[src/rtl/parking_gate_controller_pkg.sv]
// Shared definitions for the parking gate front-end and the parking counter.
// Optional barrier-open watchdog is enabled with macro PARKING_GATE_TIMEOUT_EN.
package parking_pkg;

  localparam int unsigned DEF_DEBOUNCE_CYCLES  = 32'd4;
  localparam int unsigned DEF_CARD_WAIT_CYCLES = 32'd16;
  localparam int unsigned DEF_PULSE_CYCLES     = 32'd2;
  localparam int unsigned DEF_OPEN_TIMEOUT     = 32'd64;

  // Total spaces managed by the downstream counter.
  localparam int unsigned PARKING_CAPACITY     = 32'd100;

  typedef enum logic [2:0] {
    IDLE       = 3'd0,
    CARD       = 3'd1,
    CHECK      = 3'd2,
    OPEN       = 3'd3,
    STROBE_REQ = 3'd4,
    STROBE     = 3'd5,
    HOLD       = 3'd6,
    DRAIN      = 3'd7
  } lane_state_e;

  // Admission decision: exit always passes, entry needs space in the car's zone.
  function automatic logic lane_ok(input logic is_entry, input logic uni,
                                   input logic uni_vacant, input logic pub_vacant);
    logic ok;
    if (!is_entry) begin
      ok = 1'b1;
    end else if (uni) begin
      ok = uni_vacant;
    end else begin
      ok = pub_vacant;
    end
    return ok;
  endfunction

endpackage

[src/rtl/parking_gate_controller_if.sv]
// Sensor / reader / counter-facing signal bundle of the parking gate controller.
// gate_timeout exists only when PARKING_GATE_TIMEOUT_EN is defined.
interface parking_gate_if;
  logic loop_in_raw;
  logic loop_out_raw;
  logic card_in_valid;
  logic card_in_uni;
  logic card_out_valid;
  logic card_out_uni;
  logic uni_is_vacated_space;
  logic is_vacated_space;
  logic car_entered;
  logic is_uni_car_entered;
  logic car_exited;
  logic is_uni_car_exited;
  logic barrier_in_open;
  logic barrier_out_open;
  logic entry_denied;
`ifdef PARKING_GATE_TIMEOUT_EN
  logic gate_timeout;
`endif

  // Environment side: drives sensors, readers and vacancy flags.
  modport master (
    output loop_in_raw, loop_out_raw, card_in_valid, card_in_uni,
           card_out_valid, card_out_uni, uni_is_vacated_space, is_vacated_space,
    input  car_entered, is_uni_car_entered, car_exited, is_uni_car_exited,
           barrier_in_open, barrier_out_open, entry_denied
`ifdef PARKING_GATE_TIMEOUT_EN
    , input gate_timeout
`endif
  );

  // Controller side.
  modport slave (
    input  loop_in_raw, loop_out_raw, card_in_valid, card_in_uni,
           card_out_valid, card_out_uni, uni_is_vacated_space, is_vacated_space,
    output car_entered, is_uni_car_entered, car_exited, is_uni_car_exited,
           barrier_in_open, barrier_out_open, entry_denied
`ifdef PARKING_GATE_TIMEOUT_EN
    , output gate_timeout
`endif
  );
endinterface

[src/rtl/parking_gate_lane.sv]
// One gate lane: loop synchroniser, debounce, card wait, admission, barrier
// and strobe sequencing. Watchdog in OPEN with PARKING_GATE_TIMEOUT_EN.
module parking_gate_lane
  import parking_pkg::*;
#(
  parameter bit          IS_ENTRY         = 1'b1,
  parameter int unsigned DEBOUNCE_CYCLES  = DEF_DEBOUNCE_CYCLES,
  parameter int unsigned CARD_WAIT_CYCLES = DEF_CARD_WAIT_CYCLES,
  parameter int unsigned PULSE_CYCLES     = DEF_PULSE_CYCLES,
  parameter int unsigned OPEN_TIMEOUT     = DEF_OPEN_TIMEOUT
) (
  input  logic clk,
  input  logic rst,
  input  logic loop_raw,
  input  logic card_valid,
  input  logic card_uni,
  input  logic uni_vacant,
  input  logic pub_vacant,
  input  logic grant,
  output logic req,
  output logic strobing,
  output logic strobe,
  output logic is_uni,
  output logic barrier_open,
  output logic denied
`ifdef PARKING_GATE_TIMEOUT_EN
  , output logic timeout
`endif
);

  localparam int unsigned DB_W = $clog2(DEBOUNCE_CYCLES + 1);
  localparam int unsigned CW_W = $clog2(CARD_WAIT_CYCLES + 1);
  localparam int unsigned PL_W = $clog2(PULSE_CYCLES + 1);
  localparam logic [DB_W-1:0] DB_LAST = DB_W'(DEBOUNCE_CYCLES - 1);
  localparam logic [CW_W-1:0] CW_LAST = CW_W'(CARD_WAIT_CYCLES - 1);
  localparam logic [PL_W-1:0] PL_LAST = PL_W'(PULSE_CYCLES - 1);

  logic            sync1_r, sync2_r;
  logic            level_r;
  logic [DB_W-1:0] db_cnt_r;
  logic [CW_W-1:0] card_cnt_r;
  logic [PL_W-1:0] pulse_cnt_r;
  lane_state_e     state_r;
  logic            uni_r, strobe_r, cls_r, barrier_r, denied_r;
  logic            ok_s;

`ifdef PARKING_GATE_TIMEOUT_EN
  localparam int unsigned OT_W = $clog2(OPEN_TIMEOUT + 1);
  localparam logic [OT_W-1:0] OT_LAST = OT_W'(OPEN_TIMEOUT - 1);
  logic [OT_W-1:0] open_cnt_r;
  logic            timeout_r;
  assign timeout = timeout_r;
`endif

  assign ok_s         = lane_ok(IS_ENTRY, uni_r, uni_vacant, pub_vacant);
  assign req          = (state_r == STROBE_REQ);
  assign strobing     = (state_r == STROBE);
  assign strobe       = strobe_r;
  assign is_uni       = cls_r;
  assign barrier_open = barrier_r;
  assign denied       = denied_r;

  // Two-flop synchroniser for the asynchronous loop sensor.
  always_ff @(posedge clk or posedge rst) begin
    if (rst) begin
      sync1_r <= 1'b0;
      sync2_r <= 1'b0;
    end else begin
      sync1_r <= loop_raw;
      sync2_r <= sync1_r;
    end
  end

  // Debounce: accept a new level after DEBOUNCE_CYCLES equal differing samples.
  always_ff @(posedge clk or posedge rst) begin
    if (rst) begin
      level_r  <= 1'b0;
      db_cnt_r <= {DB_W{1'b0}};
    end else if (sync2_r == level_r) begin
      db_cnt_r <= {DB_W{1'b0}};
    end else if (db_cnt_r == DB_LAST) begin
      level_r  <= sync2_r;
      db_cnt_r <= {DB_W{1'b0}};
    end else begin
      db_cnt_r <= db_cnt_r + DB_W'(1);
    end
  end

  // Lane state machine with registered barrier, strobe, class and pulse outputs.
  always_ff @(posedge clk or posedge rst) begin
    if (rst) begin
      state_r     <= IDLE;
      card_cnt_r  <= {CW_W{1'b0}};
      pulse_cnt_r <= {PL_W{1'b0}};
      uni_r       <= 1'b0;
      strobe_r    <= 1'b0;
      cls_r       <= 1'b0;
      barrier_r   <= 1'b0;
      denied_r    <= 1'b0;
`ifdef PARKING_GATE_TIMEOUT_EN
      open_cnt_r  <= {OT_W{1'b0}};
      timeout_r   <= 1'b0;
`endif
    end else begin
      denied_r <= 1'b0;
`ifdef PARKING_GATE_TIMEOUT_EN
      timeout_r <= 1'b0;
`endif
      case (state_r)
        IDLE: begin
          card_cnt_r <= {CW_W{1'b0}};
          if (level_r) begin
            state_r <= CARD;
          end else begin
            state_r <= IDLE;
          end
        end
        CARD: begin
          if (card_valid) begin
            uni_r   <= card_uni;
            state_r <= CHECK;
          end else if (card_cnt_r == CW_LAST) begin
            uni_r   <= 1'b0;
            state_r <= CHECK;
          end else begin
            card_cnt_r <= card_cnt_r + CW_W'(1);
          end
        end
        CHECK: begin
          if (ok_s) begin
            barrier_r <= 1'b1;
            state_r   <= OPEN;
`ifdef PARKING_GATE_TIMEOUT_EN
            open_cnt_r <= {OT_W{1'b0}};
`endif
          end else begin
            denied_r <= 1'b1;
            state_r  <= DRAIN;
          end
        end
        OPEN: begin
          if (!level_r) begin
            barrier_r <= 1'b0;
            state_r   <= STROBE_REQ;
`ifdef PARKING_GATE_TIMEOUT_EN
          end else if (open_cnt_r == OT_LAST) begin
            barrier_r <= 1'b0;
            timeout_r <= 1'b1;
            state_r   <= DRAIN;
          end else begin
            open_cnt_r <= open_cnt_r + OT_W'(1);
`else
          end else begin
            state_r <= OPEN;
`endif
          end
        end
        STROBE_REQ: begin
          if (grant) begin
            strobe_r    <= 1'b1;
            cls_r       <= uni_r;
            pulse_cnt_r <= {PL_W{1'b0}};
            state_r     <= STROBE;
          end else begin
            state_r <= STROBE_REQ;
          end
        end
        STROBE: begin
          if (pulse_cnt_r == PL_LAST) begin
            strobe_r <= 1'b0;
            state_r  <= HOLD;
          end else begin
            pulse_cnt_r <= pulse_cnt_r + PL_W'(1);
          end
        end
        HOLD: begin
          // Class stays valid one cycle past the falling edge the counter uses.
          cls_r   <= 1'b0;
          state_r <= IDLE;
        end
        DRAIN: begin
          if (!level_r) begin
            state_r <= IDLE;
          end else begin
            state_r <= DRAIN;
          end
        end
        default: begin
          state_r   <= IDLE;
          barrier_r <= 1'b0;
          strobe_r  <= 1'b0;
          cls_r     <= 1'b0;
        end
      endcase
    end
  end

endmodule

[src/rtl/parking_gate_controller.sv]
// Parking gate front-end: entry and exit lanes plus a strobe arbiter that keeps
// the car_entered / car_exited pulse windows disjoint (entry wins ties).
// Optional OPEN watchdog and gate_timeout output: PARKING_GATE_TIMEOUT_EN.
module parking_gate_controller
  import parking_pkg::*;
#(
  parameter int unsigned DEBOUNCE_CYCLES  = DEF_DEBOUNCE_CYCLES,
  parameter int unsigned CARD_WAIT_CYCLES = DEF_CARD_WAIT_CYCLES,
  parameter int unsigned PULSE_CYCLES     = DEF_PULSE_CYCLES,
  parameter int unsigned OPEN_TIMEOUT     = DEF_OPEN_TIMEOUT
) (
  input  logic           clk,
  input  logic           rst,
  parking_gate_if.slave  gate
);

  logic req_in_s, req_out_s, strobing_in_s, strobing_out_s;
  logic grant_in_s, grant_out_s;
  logic denied_in_s, denied_out_s;

  // A lane may start its pulse while the other is in HOLD, never during its
  // pulse; with both waiting, entry goes first.
  assign grant_in_s  = req_in_s & ~strobing_out_s;
  assign grant_out_s = req_out_s & ~req_in_s & ~strobing_in_s;

  // Exit lane never refuses, so only the entry lane contributes in practice.
  assign gate.entry_denied = denied_in_s | denied_out_s;

`ifdef PARKING_GATE_TIMEOUT_EN
  logic timeout_in_s, timeout_out_s;
  assign gate.gate_timeout = timeout_in_s | timeout_out_s;
`endif

  parking_gate_lane #(
    .IS_ENTRY(1'b1), .DEBOUNCE_CYCLES(DEBOUNCE_CYCLES),
    .CARD_WAIT_CYCLES(CARD_WAIT_CYCLES), .PULSE_CYCLES(PULSE_CYCLES),
    .OPEN_TIMEOUT(OPEN_TIMEOUT)
  ) u_entry (
    .clk(clk), .rst(rst),
    .loop_raw(gate.loop_in_raw),
    .card_valid(gate.card_in_valid), .card_uni(gate.card_in_uni),
    .uni_vacant(gate.uni_is_vacated_space), .pub_vacant(gate.is_vacated_space),
    .grant(grant_in_s), .req(req_in_s), .strobing(strobing_in_s),
    .strobe(gate.car_entered), .is_uni(gate.is_uni_car_entered),
    .barrier_open(gate.barrier_in_open), .denied(denied_in_s)
`ifdef PARKING_GATE_TIMEOUT_EN
    , .timeout(timeout_in_s)
`endif
  );

  parking_gate_lane #(
    .IS_ENTRY(1'b0), .DEBOUNCE_CYCLES(DEBOUNCE_CYCLES),
    .CARD_WAIT_CYCLES(CARD_WAIT_CYCLES), .PULSE_CYCLES(PULSE_CYCLES),
    .OPEN_TIMEOUT(OPEN_TIMEOUT)
  ) u_exit (
    .clk(clk), .rst(rst),
    .loop_raw(gate.loop_out_raw),
    .card_valid(gate.card_out_valid), .card_uni(gate.card_out_uni),
    .uni_vacant(gate.uni_is_vacated_space), .pub_vacant(gate.is_vacated_space),
    .grant(grant_out_s), .req(req_out_s), .strobing(strobing_out_s),
    .strobe(gate.car_exited), .is_uni(gate.is_uni_car_exited),
    .barrier_open(gate.barrier_out_open), .denied(denied_out_s)
`ifdef PARKING_GATE_TIMEOUT_EN
    , .timeout(timeout_out_s)
`endif
  );

endmodule
[src/flat_wrapper.sv]
// flat-port wrapper written by rule: the top's interface ports become plain ports
module parking_gate_controller_flat import parking_pkg::*;
#(
  parameter int unsigned DEBOUNCE_CYCLES  = DEF_DEBOUNCE_CYCLES,
  parameter int unsigned CARD_WAIT_CYCLES = DEF_CARD_WAIT_CYCLES,
  parameter int unsigned PULSE_CYCLES     = DEF_PULSE_CYCLES,
  parameter int unsigned OPEN_TIMEOUT     = DEF_OPEN_TIMEOUT
)
  (clk, rst, gate_loop_in_raw, gate_loop_out_raw, gate_card_in_valid, gate_card_in_uni, gate_card_out_valid, gate_card_out_uni, gate_uni_is_vacated_space, gate_is_vacated_space, gate_car_entered, gate_is_uni_car_entered, gate_car_exited, gate_is_uni_car_exited, gate_barrier_in_open, gate_barrier_out_open, gate_entry_denied);
  parking_gate_if gate_i ();
  input  logic clk;
  input  logic rst;
  input wire logic [$bits(gate_i.loop_in_raw)-1:0] gate_loop_in_raw;
  input wire logic [$bits(gate_i.loop_out_raw)-1:0] gate_loop_out_raw;
  input wire logic [$bits(gate_i.card_in_valid)-1:0] gate_card_in_valid;
  input wire logic [$bits(gate_i.card_in_uni)-1:0] gate_card_in_uni;
  input wire logic [$bits(gate_i.card_out_valid)-1:0] gate_card_out_valid;
  input wire logic [$bits(gate_i.card_out_uni)-1:0] gate_card_out_uni;
  input wire logic [$bits(gate_i.uni_is_vacated_space)-1:0] gate_uni_is_vacated_space;
  input wire logic [$bits(gate_i.is_vacated_space)-1:0] gate_is_vacated_space;
  output wire logic [$bits(gate_i.car_entered)-1:0] gate_car_entered;
  output wire logic [$bits(gate_i.is_uni_car_entered)-1:0] gate_is_uni_car_entered;
  output wire logic [$bits(gate_i.car_exited)-1:0] gate_car_exited;
  output wire logic [$bits(gate_i.is_uni_car_exited)-1:0] gate_is_uni_car_exited;
  output wire logic [$bits(gate_i.barrier_in_open)-1:0] gate_barrier_in_open;
  output wire logic [$bits(gate_i.barrier_out_open)-1:0] gate_barrier_out_open;
  output wire logic [$bits(gate_i.entry_denied)-1:0] gate_entry_denied;
  assign gate_i.loop_in_raw = gate_loop_in_raw;
  assign gate_i.loop_out_raw = gate_loop_out_raw;
  assign gate_i.card_in_valid = gate_card_in_valid;
  assign gate_i.card_in_uni = gate_card_in_uni;
  assign gate_i.card_out_valid = gate_card_out_valid;
  assign gate_i.card_out_uni = gate_card_out_uni;
  assign gate_i.uni_is_vacated_space = gate_uni_is_vacated_space;
  assign gate_i.is_vacated_space = gate_is_vacated_space;
  assign gate_car_entered = gate_i.car_entered;
  assign gate_is_uni_car_entered = gate_i.is_uni_car_entered;
  assign gate_car_exited = gate_i.car_exited;
  assign gate_is_uni_car_exited = gate_i.is_uni_car_exited;
  assign gate_barrier_in_open = gate_i.barrier_in_open;
  assign gate_barrier_out_open = gate_i.barrier_out_open;
  assign gate_entry_denied = gate_i.entry_denied;
  parking_gate_controller #(.DEBOUNCE_CYCLES(DEBOUNCE_CYCLES), .CARD_WAIT_CYCLES(CARD_WAIT_CYCLES), .PULSE_CYCLES(PULSE_CYCLES), .OPEN_TIMEOUT(OPEN_TIMEOUT)) u_core (.clk(clk), .rst(rst), .gate(gate_i));
endmodule
[config.mk]
export PLATFORM = asap7
export DESIGN_NAME = parking_gate_controller_flat
export DESIGN_NICKNAME = d
export VERILOG_FILES = /design/src/rtl/parking_gate_controller_pkg.sv /design/src/rtl/parking_gate_controller_if.sv /design/src/rtl/parking_gate_lane.sv /design/src/rtl/parking_gate_controller.sv /design/src/flat_wrapper.sv
export SDC_FILE = /design/constraint.sdc
export NUM_CORES = 1
export LEC_CHECK = 0
export ABC_CLOCK_PERIOD_IN_PS = 175
export CAP_MARGIN = 20
export CORE_MARGIN = 1.2
export CORE_UTILIZATION = 29
export CORNER = BC
export CTS_CLUSTER_DIAMETER = 20
export DETAILED_ROUTE_END_ITERATION = 12
export DONT_BUFFER_PORTS = 1
export SYNTH_ARGS = -nofsm -noshare
export SYNTH_HDL_FRONTEND = slang
export SYNTH_SLANG_ARGS = --single-unit
[constraint.sdc]
# times in ps, capacitances in fF
create_clock -name clk -period 175 [get_ports clk]
set_input_delay 17.5 -clock clk [delete_from_list [all_inputs] [get_ports clk]]
set_output_delay 17.5 -clock clk [all_outputs]
set_load 0.5 [all_outputs]
* Yosys cells after proc, flatten, opt, wreduce, memory -nomap -nowiden
Cells that the tools add are included.
W data, S select, Z words.
** Operators by class
- $add $sub $neg :: 6
- $mul :: 0
- Divide/modulo/power cells :: 0
- Magnitude comparators :: 0
- Equality and inequality tests :: 37
- Shifts and indexed selects :: 0
- Mux-type cells :: 55
- Bitwise gates (word level) :: 8
- Reductions and logical operators :: 28
** Operator list (number)
- $pmux W3 S8 :: 2
- $mux W3 :: 15
- $ne A2 B2 Y1 const B :: 13
- $eq A3 B3 Y1 const B :: 8
- $reduce_and A3 Y1 :: 7
- $mux W1 :: 20
- $mux W5 :: 4
- $pmux W5 S2 :: 2
- $reduce_bool A2 Y1 :: 10
- $eq A3 B2 Y1 const B :: 6
- $reduce_and A2 Y1 :: 9
- $pmux W1 S2 :: 6
- $add A5 B1 Y5 const B :: 2
- $eq A5 B4 Y1 const B :: 2
- $mux W2 :: 4
- $pmux W2 S2 :: 2
- $add A3 B1 Y3 const B :: 2
- $eq A3 B1 Y1 const B :: 2
- $logic_not A3 Y1 :: 2
- $ne A3 B3 Y1 const B :: 2
- $not A1 Y1 :: 5
- $add A2 B1 Y2 const B :: 2
- $eq A2 B1 Y1 const B :: 2
- $and A1 B1 Y1 :: 3
- $eq A1 B1 Y1 :: 2
** Storage, ports and cells
- Register bits after elaboration :: 41
- Latch bits :: 0
- Memory bits (writable) :: 0
- ROM bits :: 0
- Word-level logic and storage cells :: 157
- Memories kept :: 0

* Logic depth before layout (Yosys ltp)
Gate-level depths: netlist of the first run.
- Depth in word-level cells :: 6
- Mapped depth :: 6
- Depth with buffers taken out :: 4

* Hierarchy
From an unflattened synthesis of the first run, not the netlist that was laid out.
** Unflattened totals
- Cells, all modules :: 231
- Area total of the unflattened synthesis :: 32.936 um^2
** By module, submodules not included
- parking_gate_lane (u_core.u_entry) :: instances 1, cells an instance 115, area an instance 16.534 um^2, sequential area each 7.961 um^2
- parking_gate_lane (u_core.u_exit) :: instances 1, cells an instance 111, area an instance 15.921 um^2, sequential area each 7.582 um^2
- parking_gate_controller :: instances 1, cells an instance 5, area an instance 0.481 um^2, sequential area each 0.000 um^2

* Least setup slack after synthesis of the first run
OpenSTA, ideal clock, no wires.
- Path kind :: register to register
- Start point :: register u_core.u_entry.card_cnt_r[1]
- End point :: register u_core.u_entry.card_cnt_r[2]
- Arrival time :: 147.1 ps
- Data required time :: 159.5 ps
- Setup slack :: 12.4 ps
- Cell stages (with the launch flop) :: 7
- Path buffers :: 2
- Clock period less this slack :: 162.6 ps
- Cells stage by stage :: DFFASRHQNx1 > BUFx6f > OR3x1 > OA31x2 > OA211x2 > BUFx6f > OAI21x1
** On the way
- Longest elaborated chain between the ends :: 4
- Elaborated cells on any way between the ends :: 7
- Classes of those cells :: 1 x add/sub; 2 x eq/ne; 3 x mux; 1 x reduce/logical
** Ends and longest elaborated chain
- start, declared :: line parking_gate_lane.sv:41 : logic [CW_W-1:0] card_cnt_r;
- start signal, assigned :: line parking_gate_lane.sv:93 : card_cnt_r <= {CW_W{1'b0}};
- start signal, assigned :: line parking_gate_lane.sv:111 : card_cnt_r <= {CW_W{1'b0}};
- start signal, assigned :: line parking_gate_lane.sv:126 : card_cnt_r <= card_cnt_r + CW_W'(1);
- $add A5 B1 Y5 :: line parking_gate_lane.sv:126
- $mux W5 :: line parking_gate_lane.sv:122 : end else if (card_cnt_r == CW_LAST) begin
- $mux W5 :: line parking_gate_lane.sv:119 : if (card_valid) begin
- $pmux W5 S2 :: line parking_gate_lane.sv:109 : case (state_r)
Several ways; a longest one is shown, not always the timed one. The select of a mux whose other input is x is not followed.
A chain may end at the register's enable or synchronous reset.

* Worst setup path in the final report of the first run
- Start point :: register u_core.u_exit.card_cnt_r[3]
- End point :: register u_core.u_exit.uni_r
** On the way
- Longest elaborated chain between the ends :: 3
** Ends and longest elaborated chain
- start, declared :: line parking_gate_lane.sv:41
- start signal, assigned :: line parking_gate_lane.sv:93
- start signal, assigned :: line parking_gate_lane.sv:111
- start signal, assigned :: line parking_gate_lane.sv:126
- $eq A5 B4 Y1 :: line parking_gate_lane.sv:122
- $reduce_bool A2 Y1 (no source line)
- $reduce_and A2 Y1 (no source line)
- end signal, assigned :: line parking_gate_lane.sv:120 : uni_r <= card_uni;
- end, declared :: line parking_gate_lane.sv:44 : logic uni_r, strobe_r, cls_r, barrier_r, denied_r;
Every way passes these cells.

==> results of run 1 <==
==> path summary, 6_finish.rpt <==
path	endpoint	slack (ps)	depth (start not counted)
min in group asynchronous	u_core.u_entry.card_cnt_r[2]$_DFFE_PP0P_	3	4
hold / removal	u_core.u_entry.barrier_open$_DFFE_PP0P_	3	4
setup reg to reg	u_core.u_exit.uni_r$_DFFE_PP0P_	7	5
setup / recovery	u_core.u_exit.uni_r$_DFFE_PP0P_	7	5
max in group asynchronous	u_core.u_exit.state_r[1]$_DFFE_PP0P_	147	4
hold reg to reg	u_core.u_entry.sync2_r$_DFF_PP0_	31	1
==> cells by family (layout without fill, tap and decap cells) <==
group	Yosys count	count (layout)	synth area share
AO/OA/AOI/OAI	67	67	0.2472
AND/OR/NAND/NOR	62	62	0.1743
buffers and inverters	50	86	0.08625
flip-flops	41	41	0.4715
XOR/XNOR	4	4	0.01946
other	1	41	0.001327
==> stage by stage <==
stage / utilization / setup slack (ps) / power, mW / hold WS, ps
finish: 0.3680 / 7.374 / 1.695 / 3.068
global route: 0.3680 / 3.111 / 1.766 / 0.3909
CTS: 0.3660 / 8.005 / 1.705 / 0.3285
detailed placement: 0.3432 / 13.12 / 1.448 / 7.598
global placement: 0.3432 / 14.94 / 1.440 / 7.596
floorplan: - / 12.39 / 1.341 / 7.528
==> registers in the layout, summed over array words and instances, names as in the netlist <==
| name | cells |
|---|---|
| u_core.u_exit.pulse_cnt_r | 2 |
| u_core.u_entry.card_cnt_r | 5 |
| u_core.u_exit.db_cnt_r | 3 |
| u_core.u_exit.sync1_r | 1 |
| u_core.u_exit.strobe | 1 |
| u_core.u_entry.state_r | 3 |
| u_core.u_entry.sync1_r | 1 |
| u_core.u_exit.barrier_open | 1 |
| u_core.u_exit.is_uni | 1 |
| u_core.u_entry.db_cnt_r | 3 |
| u_core.u_exit.state_r | 3 |
| u_core.u_entry.pulse_cnt_r | 2 |
| u_core.u_entry.is_uni | 1 |
| u_core.u_entry.level_r | 1 |
| u_core.u_entry.sync2_r | 1 |
| u_core.u_exit.card_cnt_r | 5 |
| u_core.u_exit.uni_r | 1 |
| u_core.u_entry.uni_r | 1 |
| u_core.u_entry.strobe | 1 |
| u_core.u_exit.sync2_r | 1 |
| u_core.u_entry.barrier_open | 1 |
| u_core.u_entry.denied | 1 |
| u_core.u_exit.level_r | 1 |
==> timing repair <==
action                     CTS  global route
hold buffers                21             3
setup endpoints to repair    0             0
hold endpoints to repair    26             3
==> worst max-delay path: cells and delay by family (launching register included) <==
| kind | cells | cell delay [ps] |
|---|---|---|
| AND/OR/NAND/NOR | 2 | 54 |
| AO/OA/AOI/OAI | 2 | 45 |
| buffers and inverters | 1 | 13 |
| flip-flops | 1 | 52 |
==> power by group <==
part,total (mW),switching (mW),internal (mW)
sequential,0.602,0.130,0.473
combinational,0.851,0.441,0.410
clock,0.242,0.113,0.129
total,1.69,0.683,1.01
==> cells in the mapped netlist, drive strengths merged <==
cell type	count	area share
XOR2	4	0.019
AOI22	2	0.0088
NAND2	10	0.027
OA21	13	0.040
DFFASRHQN	41	0.47
AO21	10	0.027
AND2	12	0.032
AO31	1	0.0071
OA211	4	0.014
OR5	1	0.0035
BUF	12	0.036
OR4	10	0.031
NOR3	1	0.0049
AO211	1	0.0071
NOR2	12	0.032
AND5	2	0.0071
INV	38	0.050
OAI21	11	0.039
OA31	1	0.0066
OR3	9	0.024
OAI22	2	0.0088
AO32	4	0.014
AO22	1	0.0040
TIEHI	1	0.0013
AOI221	2	0.012
AND4	1	0.0031
AND3	4	0.011
AO221	6	0.027
AOI21	9	0.032
==> layout make-up <==
type                    count  share of cell area
inverters                  38             0.04159
well taps                  76             0.05545
repair buffers             40             0.08172
flip-flops and latches     41              0.3889
tie cells                  41             0.04487
clock buffers               8             0.02371
multi-input cells         133              0.3637
==> metal layers <==
metal	vias up	wire length (um)
M7	-	0
M6	0	0
M5	0	15
M4	15	28
M3	66	276
M2	1291	239
M1	880	-
==> run_results.csv, run 1 <==
group,metric,value,unit
timing,grt_setup_unrepaired,"false",
final_layout,antenna_cells,0,
yosys,syn_avg_cell_area,0.1465,um^2
timing,fin_setup_tns,0,ps
routing,vias,2252,
final_layout,multi_input_area,14.54,um^2
clock_tree,cts_buffers,5,
worst_setup_path,critPathKind,"register to register",
worst_setup_path,critPathRequiredTime,212,ps
placement,place.gp.congestion,0.5292,
final_layout,syn_to_final_growth,21.23,%
global_route,m4_usage,0.01209,
global_route,gr-total-overflow,0,
worst_setup_path,cpPeakStageDelay,52,ps
routing,drtIter0Drc,32,
worst_setup_path,critPathLaunchType,"register",
timing,final-setup-viol-count,0,
clock_tree,cts_tree,"done",
global_route,grtUsagem3,0.08166,
clock_tree,cts.path.max_buffers,2,
clock_tree,postCtsSetupBuffers,0,
final_layout,drive_above_1_share,0.2791,
worst_hold_path,hp-class,"primary input to register",
timing,min_period,167.6,ps
power,power.leakage,17.44,nW
routing,drcViolationCount,0,
routing,detail_route.wl_per_cell,1.485,um
clock_tree,cts.htree.levels,2,
floorplan,core,108.6,um^2
global_route,grt_pass1_vias,2057,
worst_hold_path,min_from,"gate_is_vacated_space",
timing,relSlewSlack,0.8370,
global_route,top_usage_layer,"M2",
clock_tree,worstSkewPairLatency,39,ps
worst_setup_path,startpoint,"u_core.u_exit.card_cnt_r[3]$_DFFE_PP0P_",
global_route,groute.layer.m2.usage,0.09815,
placement,dp_hpwl,425.1,um
placement,dp.cells,345,
routing,drtAntennaViolNets,0,
worst_setup_path,worstPathCellList,"OR4x1 -> OA21x2 -> OR3x1 -> AO32x1 -> BUFx2",
floorplan,boundaryPins,17,
timing,worst_slew_pin_slew,52.16,ps
timing,finalHoldViolCount,0,
global_route,grtUsageTotal,0.04201,
final_layout,finalNonFillerCells,377,
global_route,grt_start_max_net_pins,28,
timing,finalCritPeriodShare,0.9579,
clock_tree,cts_resized,0,
final_layout,stdcell_area,39.96,um^2
worst_setup_path,cp_slowest_cell,"DFFASRHQNx1",
yosys,ys_seq_area_frac,0.4715,
floorplan,die_w,13.06,um
floorplan,die_area,170.6,um^2
placement,port_buffers,0,
routing,wl,560,um
yosys,yosysWarnings,1,
worst_setup_path,cp_max_fo,4,
routing,first_pass_iters,3,
floorplan,rows,38,
final_layout,seqCellArea,15.54,um^2
worst_setup_path,endpoint_kind,"register",
timing,fin_skew,3.390,ps
routing,viasPerCell,5.973,
status,status,"finished, final reports clean",
clock_tree,cts_root_buf,"BUFx2",
clock_tree,cts_num_sinks,41,
yosys,syn_inst,225,
run,drv_cap,0,
final_layout,fillers,543,
power,powerDensity,42410,nW/um^2
clock_tree,clkTransAtPathRegs,27,ps
yosys,synth.distinct_cells,31,
floorplan,start_util,0.3036,
placement,placed_area,37.27,um^2
final_layout,num-nets-final,310,
final_layout,layout_common_cells,"41 x DFFASRHQNx1, 41 x TIEHIx1, 38 x INVx1, 29 x BUFx2, 14 x BUFx3",
yosys,syn-cell-area,32.97,um^2
yosys,synth-seq-cells,41,
global_route,grt_pass1_wl,934,um
timing,fmax,5966,MHz
power,max-vdd-ir-drop,0.01044,V
worst_setup_path,reg2reg_from,"u_core.u_exit.card_cnt_r[3]$_DFFE_PP0P_",
floorplan,die_y,13.06,um
worst_setup_path,cp.arrival,204,ps
timing,drv_slew,0,
No activity file was read; power rests on OpenSTA's default activity.
==> run 2: changes to the inputs <==
--- a/config.mk
+++ b/config.mk
@@ -7,12 +7,14 @@
 export LEC_CHECK = 0
 export ABC_CLOCK_PERIOD_IN_PS = 175
 export CAP_MARGIN = 20
+export CORE_ASPECT_RATIO = 1.4
 export CORE_MARGIN = 1.2
 export CORE_UTILIZATION = 29
 export CORNER = BC
 export CTS_CLUSTER_DIAMETER = 20
 export DETAILED_ROUTE_END_ITERATION = 12
 export DONT_BUFFER_PORTS = 1
+export SKIP_LAST_GASP = 1
 export SYNTH_ARGS = -nofsm -noshare
 export SYNTH_HDL_FRONTEND = slang
 export SYNTH_SLANG_ARGS = --single-unit
==> run_results.csv, run 2 (synthesized netlist as in run 1, its figures left out) <==
group,metric,value,unit
status,status,"finished, final reports clean",
worst_setup_path,startpoint,"u_core.u_entry.card_cnt_r[0]$_DFFE_PP0P_",
worst_setup_path,rr_endpoint,"u_core.u_entry.card_cnt_r[4]$_DFFE_PP0P_",
power,seqPwrFrac,0.368,
final_layout,stdcell_area,40.20,um^2
power,switchingPower,0.6865,mW
power,p_clk_frac,0.132,
worst_hold_path,hp-class,"primary input to register",
power,swShare,0.4077,
worst_setup_path,endpoint_kind,"register",
floorplan,start_util,0.2961,
worst_setup_path,critPathLaunchType,"register",
worst_setup_path,critPathRequiredTime,203,ps
final_layout,syn_to_final_growth,21.94,%
global_route,gr-total-overflow,0,
clock_tree,cts_buffers,5,
final_layout,fin_util,0.3611,
final_layout,drive_above_1_share,0.2776,
worst_hold_path,min_from,"gate_card_out_uni",
worst_hold_path,hold_path_depth,3,
global_route,grt_pass1_wl,952,um
clock_tree,cts_tree,"done",
clock_tree,cts.htree.levels,2,
final_layout,finalNonFillerCells,391,
routing,vias,2263,
worst_setup_path,cp_max_fo,5,
final_layout,seqCellArea,15.54,um^2
final_layout,layout_common_cells,"41 x DFFASRHQNx1, 41 x TIEHIx1, 38 x INVx1, 21 x BUFx2, 18 x BUFx3",
clock_tree,cts.path.max_buffers,2,
global_route,grt_start_max_net_pins,42,
clock_tree,worstSkewPairLatency,41,ps
floorplan,die_y,15.01,um
timing,drv_slew,0,
floorplan,die_w,11.41,um
clock_tree,cts_root_buf,"BUFx4",
timing,relSlewSlack,0.6498,
floorplan,core,111.3,um^2
power,powerDensity,41890,nW/um^2
placement,dp.cells,360,
floorplan,die_area,171.3,um^2
power,pwr-share-comb,0.501,
routing,viasPerCell,5.788,
timing,finalHoldViolCount,0,
power,power.leakage,17.36,nW
worst_setup_path,r2r_cells,4,
timing,fin_skew,2.480,ps
routing,drcViolationCount,0,
worst_setup_path,cp.arrival,194,ps
worst_setup_path,ff2ff_setup_slack,9,ps
placement,place.gp.congestion,0.5603,
final_layout,antenna_cells,0,
final_layout,num-nets-final,309,
worst_setup_path,reg2reg_from,"u_core.u_entry.card_cnt_r[0]$_DFFE_PP0P_",
clock_tree,cts_num_sinks,41,
floorplan,rows,46,
floorplan,boundaryPins,17,
routing,drtIter0Drc,23,
placement,dp_hpwl,425.2,um
placement,port_buffers,0,
timing,worst_slew_pin_slew,112.1,ps
placement,placed_area,37.53,um^2
final_layout,top_regs,"u_core.u_entry.card_cnt_r x5, u_core.u_exit.card_cnt_r x5",
routing,detail_route.wl_per_cell,1.463,um
power,p_int,0.9973,mW
timing,fin_setup_tns,0,ps
run,drv_cap,0,
worst_hold_path,holdPathEnd,"u_core.u_exit.uni_r$_DFFE_PP0P_",
timing,whs,1.851,ps
timing,finalCritPeriodShare,0.9498,
worst_setup_path,critPathKind,"register to register",
global_route,grtUsageTotal,0.04140,
timing,min_period,166.2,ps
final_layout,fillers,521,
timing,final-setup-viol-count,0,
power,max-vdd-ir-drop,0.007804,V
timing,grt_setup_unrepaired,"false",
routing,drtAntennaViolNets,0,
routing,first_pass_iters,4,
clock_tree,clkTransAtPathRegs,17,ps
final_layout,multi_input_area,14.59,um^2
global_route,grt_pass1_vias,2077,
timing,fmax,6017,MHz
routing,wl,572,um
## run 2: power groups by stage
stage	Combinational, mW	Sequential (mW)	Clock [mW]
6_report	0.843	0.619	0.222
5_1_grt	0.883	0.629	0.235
4_1_cts	0.828	0.619	0.227
3_5_place_dp	0.809	0.628	0
3_3_place_gp	0.803	0.627	0
2_1_floorplan	0.775	0.566	0
## run 2: critical path, cell delays in order (launching register included)
cell and delay (ps):
DFFASRHQNx1 56, OR3x1 33, OA31x2 21, OA211x2 31
OAI21x1 11
## run 2: per-layer routing
metal / vias to the layer above / GRT usage / wire, um
M3: 83 / 0.09002 / 302
M6: 0 / 0 / 0
M5: 0 / 0.009892 / 11
M7: - / 0 / 0
M4: 10 / 0.01298 / 35
M2: 1293 / 0.08676 / 223
M1: 877 / - / -
## run 2: per-stage QoR
stage / total power, mW / setup slack (ps)
floorplan: 1.341 / 12.39
global placement: 1.430 / 5.355
detailed placement: 1.437 / 3.851
CTS: 1.674 / 1.298
global route: 1.748 / 4.101
finish: 1.684 / 8.792
## run 2: timing repair
action | CTS | global route
gates resized for setup | 0 | 1
hold buffers | 19 | 2
endpoints found under the hold margin | 54 | 2
setup buffers | 0 | 3
endpoints found under the setup margin | 0 | 6
## run 2: how the worst max path moves through the flow
| stage | endpoint | slack [ps] |
|---|---|---|
| 2_1_floorplan | u_core.u_entry.card_cnt_r[2]$_DFFE_PP0P_ | 12 |
| 5_1_grt | u_core.u_exit.uni_r$_DFFE_PP0P_ | 4 |
| 6_report | u_core.u_entry.card_cnt_r[4]$_DFFE_PP0P_ | 9 |
| 4_1_cts | u_core.u_entry.card_cnt_r[4]$_DFFE_PP0P_ | 1 |
| 3_3_place_gp | u_core.u_entry.card_cnt_r[0]$_DFFE_PP0P_ | 5 |
| 3_5_place_dp | u_core.u_entry.card_cnt_r[0]$_DFFE_PP0P_ | 4 |
## run 2: cell type report
cell class / count / share of cell area
clock buffer: 6 / 0.01850
sequential: 41 / 0.3867
timing repair buffer: 39 / 0.07726
inverter: 38 / 0.04135
tap: 92 / 0.06674
multi-input combinational: 133 / 0.3631
clock inverter: 1 / 0.001814
tie: 41 / 0.04461
==> run 3: changes to the inputs <==
--- a/config.mk
+++ b/config.mk
@@ -8,7 +8,6 @@
 export ABC_CLOCK_PERIOD_IN_PS = 175
 export CAP_MARGIN = 20
 export CORE_ASPECT_RATIO = 1.4
-export CORE_MARGIN = 1.2
 export CORE_UTILIZATION = 29
 export CORNER = BC
 export CTS_CLUSTER_DIAMETER = 20
==> run_results.csv, run 3 (synthesized netlist as in run 1, its figures left out) <==
group,metric,value,unit
clock_tree,cts.path.max_buffers,2,
placement,place.gp.congestion,0.5699,
timing,relSlewSlack,0.7166,
routing,first_pass_iters,4,
worst_setup_path,cp.depth,4,
placement,preCtsSetupSlack,10.94,ps
floorplan,boundaryPins,17,
routing,drtAntennaViolNets,0,
floorplan,start_util,0.2961,
worst_setup_path,cp_slowest_cell,"DFFASRHQNx1",
timing,grt_setup_unrepaired,"false",
clock_tree,cts.htree.levels,2,
clock_tree,clkTransAtPathRegs,21,ps
global_route,grt_pass1_vias,2178,
final_layout,stdcell_area,39.99,um^2
placement,placed_area,37.62,um^2
timing,fin_setup_tns,0,ps
clock_tree,worstSkewPairLatency,44,ps
floorplan,die_y,14.61,um
routing,detail_route.wl_per_cell,1.490,um
run,drv_cap,0,
floorplan,die_area,160.9,um^2
worst_setup_path,cp_top_family,"flip-flops",
placement,dp_hpwl,425.5,um
timing,finalCritPeriodShare,0.9542,
timing,drv_slew,0,
worst_setup_path,cp.arrival,209,ps
clock_tree,cts_buffers,5,
floorplan,die_w,11.01,um
worst_setup_path,worstPathCellList,"OR4x1 -> OA21x2 -> OR3x1 -> AO32x1",
timing,final-setup-viol-count,0,
final_layout,antenna_cells,0,
clock_tree,cts_hold_buffers,21,
final_layout,drive_above_1_share,0.2718,
routing,top_layer,"M5",
routing,route.m3.wl,312,um
global_route,grt_pass1_wl,1004,um
timing,finalHoldViolCount,0,
timing,fin_skew,3.822,ps
routing,wl_m4,32,um
power,power,1.673,mW
timing,min_period,167.0,ps
worst_setup_path,cpPeakStageDelay,62,ps
final_layout,fin_util,0.3592,
routing,viasPerCell,5.682,
floorplan,core,111.3,um^2
routing,routedLengthm2,221,um
worst_setup_path,cp-endpoint,"u_core.u_exit.uni_r$_DFFE_PP0P_",
global_route,grtUsageTotal,0.04721,
clock_tree,cts_num_sinks,41,
timing,worst_slew_pin_slew,90.68,ps
worst_setup_path,crit_buf_inv,0,
routing,drcViolationCount,0,
timing,fmax,5988,MHz
placement,dp.cells,361,
worst_setup_path,critPathRequiredTime,217,ps
worst_setup_path,startpoint,"u_core.u_exit.card_cnt_r[0]$_DFFE_PP0P_",
routing,drtIter0Drc,84,
worst_setup_path,endpoint_kind,"register",
clock_tree,postCtsSetupBuffers,0,
global_route,gr-total-overflow,0,
worst_setup_path,rr_endpoint,"u_core.u_exit.uni_r$_DFFE_PP0P_",
timing,setup_ws,8.008,ps
global_route,grt_start_max_net_pins,42,
worst_setup_path,ff2ff_setup_slack,8,ps
worst_setup_path,critPathLaunchType,"register",
worst_setup_path,cp_max_fo,7,
worst_setup_path,r2r_cells,4,
clock_tree,cts_resized,0,
worst_setup_path,reg2reg_from,"u_core.u_exit.card_cnt_r[0]$_DFFE_PP0P_",
worst_hold_path,hp-class,"primary input to register",
routing,wl,581,um
placement,port_buffers,0,
worst_setup_path,critPathKind,"register to register",
final_layout,syn_to_final_growth,21.32,%
final_layout,finalNonFillerCells,390,
clock_tree,cts_tree,"done",
power,max-vdd-ir-drop,0.008441,V
routing,vias,2216,
status,status,"finished, final reports clean",
power,power.leakage,17.06,nW
power,powerDensity,41820,nW/um^2
clock_tree,cts_root_buf,"BUFx4",
final_layout,top_regs,"u_core.u_entry.card_cnt_r x5, u_core.u_exit.card_cnt_r x5",
timing,whs,1.304,ps
floorplan,rows,46,
final_layout,num-nets-final,307,
final_layout,layout_common_cells,"41 x DFFASRHQNx1, 41 x TIEHIx1, 38 x INVx1, 21 x BUFx2, 16 x BUFx3",
==> run 3: changes by cell type in the layout (fill, tap and decap cells not counted), sizes merged <==
cell,delta
INV,+1
BUF,-2
==> run 3: final cells by class <==
cell class | count | area [um^2]
Tie cell | 41 | 1.793
Clock buffer | 6 | 0.6853
Multi-Input combinational cell | 133 | 14.54
Inverter | 38 | 1.662
Timing Repair Buffer | 37 | 2.931
Fill cell | 546 | 71.34
Clock inverter | 2 | 0.1604
Sequential cell | 41 | 15.54
Tap cell | 92 | 2.683
==> run 3: metal layers <==
| metal | GRT usage | vias up |
|---|---|---|
| M1 | - | 874 |
| M2 | 0.09708 | 1251 |
| M3 | 0.1048 | 78 |
| M4 | 0.01445 | 13 |
| M5 | 0.01083 | 0 |
| M6 | 0 | 0 |
| M7 | 0 | - |
==> run 3: report_power, final <==
group | total (mW) | switching (mW) | internal [mW] | leakage (nW)
Clock | 0.223 | 0.123 | 0.101 | 0.647
Combinational | 0.833 | 0.432 | 0.401 | 11.8
Sequential | 0.616 | 0.142 | 0.474 | 4.60
==> run 3: worst min-delay path by stage <==
stage | to | start | slack, ps | cells past startpoint
after detailed placement | u_core.u_entry.sync1_r$_DFF_PP0_ | gate_loop_in_raw | 8 | 0
after floorplan | u_core.u_entry.sync1_r$_DFF_PP0_ | gate_loop_in_raw | 8 | 0
after CTS | u_core.u_entry.barrier_open$_DFFE_PP0P_ | gate_is_vacated_space | 0.1 | 4
after global placement | u_core.u_entry.sync1_r$_DFF_PP0_ | gate_loop_in_raw | 8 | 0
final | u_core.u_entry.barrier_open$_DFFE_PP0P_ | gate_is_vacated_space | 1 | 4
after global routing | u_core.u_entry.uni_r$_DFFE_PP0P_ | gate_card_in_valid | 0.7 | 3
==> run 3: worst min-delay path: stages <==
cell and delay [ps]:
AND2x2 11, AOI21x1 7, OA21x2 15, OAI22x1 5
